==> src/rtl/seq_mult_hs.sv <==
// Sequential shift-add multiplier (signed/unsigned), one multiplier bit per cycle.
// Latency WIDTH cycles, or MSB(|b|)+1 with EARLY_EXIT; result held under out_ready backpressure.
// Backpressure: in_ready only in IDLE; the result is held in DONE until out_ready.
module seq_mult_hs #(
    parameter int WIDTH      = 8,
    parameter bit EARLY_EXIT = 1'b1
) (
    input  logic                 clk,
    input  logic                 rst_n,
    input  logic                 in_valid,
    output logic                 in_ready,
    input  logic                 in_signed,
    input  logic [WIDTH-1:0]     in_a,
    input  logic [WIDTH-1:0]     in_b,
    output logic                 out_valid,
    input  logic                 out_ready,
    output logic [2*WIDTH-1:0]   out_product,
    output logic                 busy
);

    localparam int PW = 2 * WIDTH;
    localparam int CW = (WIDTH > 2) ? $clog2(WIDTH) : 1;

    typedef enum logic [1:0] {
        S_IDLE = 2'd0,
        S_CALC = 2'd1,
        S_DONE = 2'd2
    } state_t;

    state_t            r_state;
    state_t            w_state_nxt;

    logic [PW-1:0]     r_ma;
    logic [WIDTH:0]    r_mb;
    logic [PW-1:0]     r_acc;
    logic              r_neg;
    logic [CW-1:0]     r_cnt;
    logic              r_out_valid;
    logic [PW-1:0]     r_out_product;

    logic [WIDTH:0]    w_a_ext;
    logic [WIDTH:0]    w_b_ext;
    logic [WIDTH:0]    w_a_mag;
    logic [WIDTH:0]    w_b_mag;
    logic [PW-1:0]     w_acc_sum;
    logic [PW-1:0]     w_result;
    logic              w_last;
    logic              w_accept;

    // One extra bit so that |-2^(W-1)| and unsigned operands are both plain magnitudes.
    assign w_a_ext   = {in_signed & in_a[WIDTH-1], in_a};
    assign w_b_ext   = {in_signed & in_b[WIDTH-1], in_b};
    assign w_a_mag   = w_a_ext[WIDTH] ? (~w_a_ext + 1'b1) : w_a_ext;
    assign w_b_mag   = w_b_ext[WIDTH] ? (~w_b_ext + 1'b1) : w_b_ext;

    assign w_acc_sum = r_acc + (r_mb[0] ? r_ma : '0);
    assign w_result  = r_neg ? (~w_acc_sum + 1'b1) : w_acc_sum;
    assign w_last    = (r_cnt == CW'(WIDTH - 1)) ||
                       (EARLY_EXIT && (r_mb[WIDTH:1] == '0));
    assign w_accept  = in_valid && (r_state == S_IDLE);

    always_ff @(posedge clk or negedge rst_n) begin
        if (!rst_n) begin
            r_state <= S_IDLE;
        end else begin
            r_state <= w_state_nxt;
        end
    end

    always_comb begin
        w_state_nxt = r_state;
        in_ready    = 1'b0;
        busy        = 1'b1;
        case (r_state)
            S_IDLE: begin
                in_ready = 1'b1;
                busy     = 1'b0;
                if (in_valid) begin
                    w_state_nxt = S_CALC;
                end
            end
            S_CALC: begin
                if (w_last) begin
                    w_state_nxt = S_DONE;
                end
            end
            S_DONE: begin
                if (out_ready) begin
                    w_state_nxt = S_IDLE;
                end
            end
            default: begin
                w_state_nxt = S_IDLE;
            end
        endcase
    end

    always_ff @(posedge clk or negedge rst_n) begin
        if (!rst_n) begin
            r_ma          <= '0;
            r_mb          <= '0;
            r_acc         <= '0;
            r_neg         <= 1'b0;
            r_cnt         <= '0;
            r_out_valid   <= 1'b0;
            r_out_product <= '0;
        end else begin
            case (r_state)
                S_IDLE: begin
                    if (w_accept) begin
                        r_ma  <= PW'(w_a_mag);
                        r_mb  <= w_b_mag;
                        r_neg <= in_signed & (in_a[WIDTH-1] ^ in_b[WIDTH-1]);
                        r_acc <= '0;
                        r_cnt <= '0;
                    end
                end
                S_CALC: begin
                    r_acc <= w_acc_sum;
                    r_ma  <= r_ma << 1;
                    r_mb  <= r_mb >> 1;
                    r_cnt <= r_cnt + CW'(1);
                    // Sign is applied once, on the completing edge, to the final sum.
                    if (w_last) begin
                        r_out_product <= w_result;
                        r_out_valid   <= 1'b1;
                    end
                end
                S_DONE: begin
                    if (out_ready) begin
                        r_out_valid <= 1'b0;
                    end
                end
                default: begin
                    r_out_valid <= 1'b0;
                end
            endcase
        end
    end

    assign out_valid   = r_out_valid;
    assign out_product = r_out_product;

endmodule

==> config.mk <==
export PLATFORM = ihp-sg13g2
export DESIGN_NAME = seq_mult_hs
export DESIGN_NICKNAME = d
export VERILOG_FILES = /design/src/rtl/seq_mult_hs.sv
export SDC_FILE = /design/constraint.sdc
export NUM_CORES = 1
export LEC_CHECK = 0
export BUFFER_PORTS_ARGS = -buffer_cell sg13g2_buf_2
export CAP_MARGIN = 30
export CORE_MARGIN = 20
export CORE_UTILIZATION = 35
export DETAILED_ROUTE_END_ITERATION = 16
export PLACE_DENSITY = 0.62
export SLEW_MARGIN = 15
export SYNTH_ARGS = -nofsm -noshare
export SYNTH_HDL_FRONTEND = slang
export SYNTH_SLANG_ARGS = --single-unit
==> constraint.sdc <==
create_clock -name clk -period 2 [get_ports clk]
set_input_delay 0.1 -clock clk [delete_from_list [all_inputs] [get_ports clk]]
set_output_delay 0.1 -clock clk [all_outputs]
set_load 0.02 [all_outputs]
# Word-level counts from Yosys, hierarchy flattened
# Index checks and enable logic that the tools add are counted.
[word_totals]
reg_bits = 64
memories = 0
out_inout_bits = 19
latch_bits = 0
mem_bits_rw = 0
romBits = 0
input_bits = 21
wordCells = 59
[classes]
n_div = 0
n_eq_ne = 7
mul = 0
order_cmp = 0
reduce_logical = 10
muxes = 21
bitwise_logic = 8
shifts = 0
add_sub_neg = 5
[op_table]
columns = ["op", "n"]
rows = [
  ["2-to-1 mux 16 bit", 4],
  ["one-hot mux 16 bit (2 select lines)", 2],
  ["2-to-1 mux 9 bit", 3],
  ["adder 9 x 1 -> 9 bit (second input constant)", 2],
  ["NOT 9 bit", 2],
  ["one-hot mux 9 bit (2 select lines)", 1],
  ["adder 16 x 1 -> 16 bit (second input constant)", 1],
  ["adder 16 bit", 1],
  ["NOT 16 bit", 1],
  ["zero test 8 bit", 1],
  ["!= test 2 bit (second input constant)", 4],
  ["2-to-1 mux 2 bit", 3],
  ["one-hot mux 2 bit (3 select lines)", 1],
  ["one-hot mux 3 bit (2 select lines)", 1],
  ["AND reduction 2 bit", 3],
  ["AND reduction 3 bit", 2],
  ["2-to-1 mux 1 bit", 4],
  ["adder 3 x 1 -> 3 bit (second input constant)", 1],
  ["AND 1 bit", 3],
  ["== test 3 bit (second input constant)", 1],
  ["2-to-1 mux 3 bit", 1],
  ["one-hot mux 1 bit (3 select lines)", 1],
  ["== test 2 x 1 -> 1 bit (second input constant)", 1],
  ["== test 2 bit (second input constant)", 1],
  ["other kinds (6)", 6],
]

# Longest topological paths before layout
# Gate-level depths: netlist of run 1.
[depth]
depth_word = 6
mapped_depth = 13
depth_no_buf = 11

# Worst setup path after synthesis of run 1
# No wires, ideal clock.
[synth_timing]
path_type = "flip-flop to flip-flop"
from = "register r_acc[1]"
to = "register r_out_product[15], in the netlist out_product[15]"
required_time_ns = 1.882
synth_period_minus_slack_ns = 2.007
path_stages_with_launch = 14
path_slack_ns = -0.007
path_buffers = 2
t_arrival_ns = 1.889
setup_time_ns = 0.118
path_cell_list = "dfrbpq_1 -> buf_16 -> a22oi_1 -> o21ai_1 -> buf_8 -> a21oi_2 -> a221oi_1 -> nand3b_1 -> or3_2 -> nor4_2 -> o21ai_1 -> nor3_1 -> mux2_1 -> nand2_2"
[synth_between]
elab_chain_len = 4
[synth_lines]
columns = ["item", "line", "rtl"]
rows = [
  ["start, declared", "35", "logic [PW-1:0] r_acc;"],
  ["start signal, assigned", "119", "r_acc <= w_acc_sum;"],
  ["adder 16 bit (*)", "56", "assign w_acc_sum = r_acc + (r_mb[0] ? r_ma : '0);"],
  ["NOT 16 bit", "57", "assign w_result = r_neg ? (~w_acc_sum + 1'b1) : w_acc_sum;"],
  ["adder 16 x 1 -> 16 bit", "57", ""],
  ["2-to-1 mux 16 bit (*)", "57", ""],
  ["end signal, assigned", "125", "r_out_product <= w_result;"],
  ["end, declared", "39", "logic [PW-1:0] r_out_product;"],
]
# Every way passes the cells marked *; elsewhere a longest branch is shown, timed or not.
# A chain may end at the register's enable or synchronous reset.

# Worst setup path in the final report of run 1
[layout_timing]
from = "register r_acc[1]"
to = "register r_out_product[10], in the netlist out_product[10]"
# Same word-level chain as after synthesis.

==> summary.md, run 1 <==
| Metric | Value |
|---|---|
| Vias per std cell | 6.27 |
| Critical path endpoint category | register |
| Arrival time worst endpoint | 2270 ps |
| Std-Cell Core Area | 23,600 µm² |
| Slew of the pin with the lowest slew margin | between 400 and 500 ps |
| Xor-xnor portion of the synthesized cell area | 0.0931 |
| Share of cells above drive strength 1 | 0.122 |
| Yosys top cell area share | 0.360 |
| Vias | 4,732 |
| Final setup fails | 7 |
| Peak VDD IR | between 40 and 50 mV |
| TritonCTS Sinks | 63 |
| CTS tree | done |
| Antenna fix cells | 0 |
| Fmax | 476 MHz |
| Critical Path, Cell by Cell | a22oi_1 > o21ai_1 > buf_2 > buf_8 > o21ai_1 > a221oi_1 > nand3b_1 > buf_1 > or3_2 > buf_1 > or3_1 > a21oi_2 > a21oi_2 > xnor2_1 > o21ai_1 |
| Final min period | 2100 ps |
| Skew-Pair Late Insertion Delay | roughly 290 ps |
| Max incr delay on CP | 210 ps |
| Site row count | 40 |
| Syn Nets | 658 |
| Drt first-iter violations | ~250 |
| Multi-input logic area | 4710 µm² |
| Antenna Nets Post-Route | 0 |
| Most common cell on crit path | o21ai_1 |
| Compound-Gate Fraction of Synth Area | 0.217 |
| Sequential Area | 3090 µm² |
| Routed WL | 17.9 mm |
| Post-DP HPWL | 13.8 mm |
| RePlAce Congestion | 0.520 |
| Syn Std Cell Area | roughly 8600 µm² |
| Die width | a little under 200 µm |
| Simple-gate share of the synthesized area | 0.219 |
| Failing checks | fanout limit, setup timing |
| Clock Tree Buf Depth | 2 |
| # DRC | 0 |
| Fillcell total | 1,467 |
| Global-route wire length before repair | 28.7 mm |
| Relative slew margins | 0.817 |
| Initial antenna violation count | 0 |
| I/O pin count | 40 |
| Top sig layer | Metal4 |
| Die ar. | 38,600 µm² |
| Total GRT Usage | 0.0626 |
| RSZ-0062 raised after global routing | yes |
| Cell variety after synth | 33 |
| # nets final | 777 |
| Well Taps | 0 |
| CP max FO | 4 |
| Power Dens Cells | a little over 800 nW/µm² |
| Critical-path top delay cell | o21ai_1 |
| Largest net degree at the start of global routing | 17 |
| Syn Inst Count | around 640 |
| Die Ht | 197 µm |
| Overflow after GRT | 0 |
| Most common cell in the synthesized netlist | nand2_1 |
| Vias in the first global route | approximately 4,700 |
| Fin. Hold Viols | 0 |
| CP startpoint kind | register |
| Post-synth top cells | 77 x nand2_1, 72 x o21ai_1, 63 x dfrbpq_1, 54 x buf_1, 49 x nor2_1 |
| Dominant synthesized flop cell | dfrbpq_1 |
| #FFs+latches synth | between 60 and 70 |
| Post-synthesis mux area share | 0.0148 |
| Largest family of logic cells by synthesized area | simple AND/OR/NAND/NOR gates |
| Clock transition at path regs | 30 ps |
| Max cap viols | 0 |
| DR pass1 iterations | 4 |
| Pleak | 897 nW |
| Critical Path RT | 2170 ps |
| Root buf cell | buf_8 |
| Hold Crit Class | in -> reg |
| Synth top area cells | dfrbpq_1 36%, o21ai_1 7.6%, nand2_1 6.5% |
| Total power | approximately 8.3 mW |
| Post-synth top area cell | dfrbpq_1 |
| # H-tree levels | 4 |
| Mean Syn Cell Area | 13.5 µm² |
| Initial Util | 0.364 |
| Routed len/inst | about 24 µm |
| Sequential share of the synthesized area | 0.360 |
| Final Non-Filler Cells | 755 |
| Final WS setup | -99.6 ps |
| Util after Layout | 0.430 |
| P&R area growth vs syn | 18.1% |
| Num CTS Buffers | 17 |
| WL Metal2 | 9.68 mm |
| CP Class | reg -> reg |
| Fin. max-slew vios | 0 |
| Status | complete, but fails checks |
| Metal3 routed WL | 7.59 mm |
| Setup WS pre-CTS | -38.9 ps |
| Placed cells | just over 700 |
| Metal4 Routed Length | between 600 and 700 µm |
| Number of port buffers | 39 |
| Worst Skew | 2.16 ps |
| Max-fanout violation count | 1 |
| Worst hold margin | approximately 35 ps |
| Fin crit share | 1.05 |
| Synth warn | 1 |
critical path: cells and delay by family (launching register included):
| family | cells | cell delay, ps |
|---|---|---|
| DFF | 1 | 190 |
| and+or+nand+nor | 3 | 490 |
| buffers and inverters | 4 | 410 |
| xor gates and xnor gates | 1 | 100 |
| AOI/OAI and AO/OA | 7 | 790 |
metrics by stage:
step	cell area [µm²]	TNS (ps)
floorplan	8580	0
global placement	9040	0
detailed placement	9040	-188
CTS	9990	-23.7
global route	10100	-1730
finish	10100	-584
placed cells by master, fill, tap and decap left out, types with 12 or more instances in the layout:
master and count:
nor3_1 14, a21o_1 13, nand3_1 21, o21ai_1 72
nor2b_1 12, buf_2 55, a22oi_1 41, xor2_1 21
a221oi_1 14, inv_1 47, dfrbpq_1 60, a21oi_1 35
xnor2_1 34, buf_1 101, nand2_1 76, buf_16 16
nor2_1 49
power breakdown:
part / switching, mW / internal [mW] / total [mW]
clock: 0.462 / 1.20 / 1.66
combinational: 2.23 / 1.62 / 3.85
sequential: 0.343 / 2.49 / 2.83
total: 3.03 / 5.31 / 8.34
registers in the layout (all words and copies together) (netlist names):
register / cells
out_product: 16
out_valid: 1
r_acc: 16
r_cnt: 3
r_ma: 16
r_mb: 8
r_neg: 1
r_state: 2
logic make-up (layout without fill, tap and decap cells):
kind of cell / after synthesis / in the layout
simple gates: 223 / 223
flops: 63 / 63
mux: 7 / 7
xor+xnor: 55 / 55
buf+inv: 107 / 225
compound gates: 182 / 182
what timing repair did:
action | CTS | global route
resized for setup | 9 | 13
setup endpoints to repair | 6 | 11
pin swaps | 17 | 19
hold buffers | 2 | 0
setup buffers | 16 | 14
gates cloned | 0 | 0
endpoints found under the hold margin | 2 | 0
path summary, 6_finish.rpt:
path / start / to / slack (ps) / cells past startpoint
max: r_acc[1]$_DFFE_PN0P_ / out_product[10]$_DFFE_PN0P_ / -100 / 15
min: in_valid / r_mb[7]$_DFFE_PN0P_ / 30 / 3
max reg2reg: r_acc[1]$_DFFE_PN0P_ / out_product[10]$_DFFE_PN0P_ / -100 / 15
min reg2reg: out_product[13]$_DFFE_PN0P_ / out_product[13]$_DFFE_PN0P_ / 280 / 2
max in group asynchronous: rst_n / r_acc[12]$_DFFE_PN0P_ / 1380 / 3
min in group asynchronous: rst_n / r_acc[0]$_DFFE_PN0P_ / 60 / 1
area by class of cell:
class,instances,share of cell area
Multi-Input combinational cell,467,0.465
Sequential cell,63,0.305
Timing Repair Buffer,161,0.131
Clock buffer,17,0.0739
Inverter,46,0.0247
Clock inverter,1,0.000537
routing by layer:
| metal | track usage | vias to the layer above |
|---|---|---|
| Metal1 | - | 2470 |
| Metal2 | 0.159 | 2147 |
| Metal3 | 0.0980 | 115 |
| Metal4 | 0 | 0 |
| Metal5 | 0 | - |
Power figures use the tool's default switching activity.
==> run 2: changes to the inputs <==
--- a/config.mk
+++ b/config.mk
@@ -8,9 +8,9 @@
 export BUFFER_PORTS_ARGS = -buffer_cell sg13g2_buf_2
 export CAP_MARGIN = 30
 export CORE_MARGIN = 20
-export CORE_UTILIZATION = 35
+export CORE_UTILIZATION = 42
 export DETAILED_ROUTE_END_ITERATION = 16
-export PLACE_DENSITY = 0.62
+export PLACE_DENSITY = 0.71
 export SLEW_MARGIN = 15
 export SYNTH_ARGS = -nofsm -noshare
 export SYNTH_HDL_FRONTEND = slang
==> summary.md, run 2 (synthesis results as in run 1) <==
| Metric | Value |
|---|---|
| Status | complete, but fails checks |
| Failing checks | fanout limit, setup timing |
| # DRC | 0 |
| CP bufs+invs | 4 |
| Antenna Nets Post-Route | 0 |
| Metal3 routed WL | 7.52 mm |
| Most common cell after layout, fill and taps aside | buf_1 |
| Critical path endpoint category | register |
| RePlAce Congestion | 0.532 |
| Die Ht | 183 µm |
| Cell family with most CP delay | simple AND/OR/NAND/NOR gates |
| Most common cell on crit path | buf_1 |
| Final Non-Filler Cells | 748 |
| R2R setup slack | -30 ps |
| Worst hold margin | 23.3 ps |
| Area after DPL | 9020 µm² |
| Global-route wire length before repair | around 29 mm |
| Site row count | 37 |
| Max incr delay on CP | 240 ps |
| # H-tree levels | 4 |
| RSZ-0062 raised after global routing | yes |
| Post-DP HPWL | 13.8 mm |
| Fmax | about 500 MHz |
| Final WS setup | -29.5 ps |
| DR pass1 iterations | 4 |
| Fin. max-slew vios | 0 |
| Critical Path RT | roughly 2200 ps |
| Critical Path, Cell by Cell | a22oi_1 > buf_1 > buf_1 > nand2_1 > and4_1 > nand3_1 > buf_4 > buf_1 > a22oi_1 > or3_1 > nand3_1 > xnor2_1 > nor3_2 > mux2_1 > nand2_2 |
| Largest net degree at the start of global routing | 17 |
| CP max FO | 8 |
| CTS tree | done |
| Well Taps | 0 |
| Final instance area | 10,000 µm² |
| CP startpoint kind | register |
| Share of cells above drive strength 1 | 0.111 |
| Setup tns final | -29.5 ps |
| Arrival time worst endpoint | roughly 2200 ps |
| Routed WL | 18.4 mm |
| Initial antenna violation count | 0 |
| Final min period | 2030 ps |
| TritonCTS Sinks | 63 |
| Relative slew margins | 0.872 |
| Hold Crit Class | in -> reg |
| Die ar. | 33,500 µm² |
| Vias in the first global route | 4,738 |
| Antenna fix cells | 0 |
| Clock transition at path regs | around 30 ps |
| Max cap viols | 0 |
| WL Metal2 | 9.64 mm |
| Root buf cell | buf_8 |
| Setup WS pre-CTS | -44.8 ps |
| Final setup fails | 1 |
| Initial Util | 0.430 |
| Overflow after GRT | 0 |
| Metal4 Routed Length | 1.24 mm |
| Placed cells | between 700 and 800 |
| Total GRT Usage | 0.0745 |
| Fin. Hold Viols | 0 |
| Drt first-iter violations | 398 |
| Std-Cell Core Area | 19,900 µm² |
| Max-fanout violation count | 1 |
| Fin crit share | 1.01 |
| Vias per std cell | around 6.5 |
| Power Dens Cells | ~800 nW/µm² |
| Num CTS Buffers | 17 |
| P&R area growth vs syn | 17.0% |
| Slew of the pin with the lowest slew margin | 320 ps |
| Pleak | between 600 and 700 nW |
| I/O pin count | 40 |
| Commonest non-fill, non-tap cells in the layout | 104 x buf_1, 76 x nand2_1, 72 x o21ai_1 |
| CP Class | reg -> reg |
| Number of port buffers | 39 |
| Vias | 4,896 |
| Skew-Pair Late Insertion Delay | 300 ps |
| # nets final | 770 |
| Peak VDD IR | approximately 22 mV |
| Die width | 183 µm |
| Clock Tree Buf Depth | 2 |
| Critical-path top delay cell | dfrbpq_2 |
| Routed len/inst | between 20 and 25 µm |
| Worst Skew | 4.81 ps |
[run 2: cell types whose count changed in the layout (fill, tap and decap cells not counted)]
cell	before	now
a21oi_1	35	34
a21oi_2	7	8
and2_1	8	9
and2_2	1	0
buf_1	101	104
buf_2	55	48
buf_8	3	1
dlygate4sd3_1	2	1
[run 2: path summary, 6_finish.rpt]
kind / from / cells past startpoint / endpoint
hold reg to reg: out_product[3]$_DFFE_PN0P_ / 2 / out_product[3]$_DFFE_PN0P_
min in group asynchronous: rst_n / 1 / out_product[4]$_DFFE_PN0P_
max in group asynchronous: rst_n / 3 / r_acc[12]$_DFFE_PN0P_
setup / recovery: r_acc[5]$_DFFE_PN0P_ / 15 / out_product[15]$_DFFE_PN0P_
hold / removal: out_ready / 4 / out_valid$_DFFE_PN0P_
setup reg to reg: r_acc[5]$_DFFE_PN0P_ / 15 / out_product[15]$_DFFE_PN0P_
[run 2: final cells by class]
class	count	area, µm²
Clock buffer	17	749
Clock inverter	1	5.44
Fill cell	1178	9900
Inverter	46	250
Multi-Input combinational cell	467	4720
Sequential cell	63	3090
Timing Repair Buffer	154	1220
[run 2: worst min-delay path, cell delays in order]
cell and delay, ps:
buf_2 50, nor2_1 40, nand2_1 50, o21ai_1 40
[run 2: timing repair]
item / CTS / global route
gates cloned: 0 / 0
endpoints found under the setup margin: 4 / 9
hold endpoints to repair: 1 / 0
pin swaps: 7 / 23
hold buffers: 1 / 0
resized for setup: 2 / 15
setup buffers: 8 / 15
[run 2: per-stage QoR]
step                power, mW  utilization
CTS                      8.06        0.495
global placement         6.19        0.452
floorplan                5.36            -
detailed placement       6.30        0.452
finish                   8.26        0.503
global route             8.77        0.503
[run 2: layer usage]
metal,global-route usage,share of wire
Metal5,0,0
Metal4,0.00809,0.068
Metal3,0.110,0.41
Metal2,0.191,0.52
[run 2: power by group]
group          switching, mW  internal, mW
combinational           2.26          1.50
sequential             0.344          2.49
clock                  0.467          1.20
total                   3.07          5.19
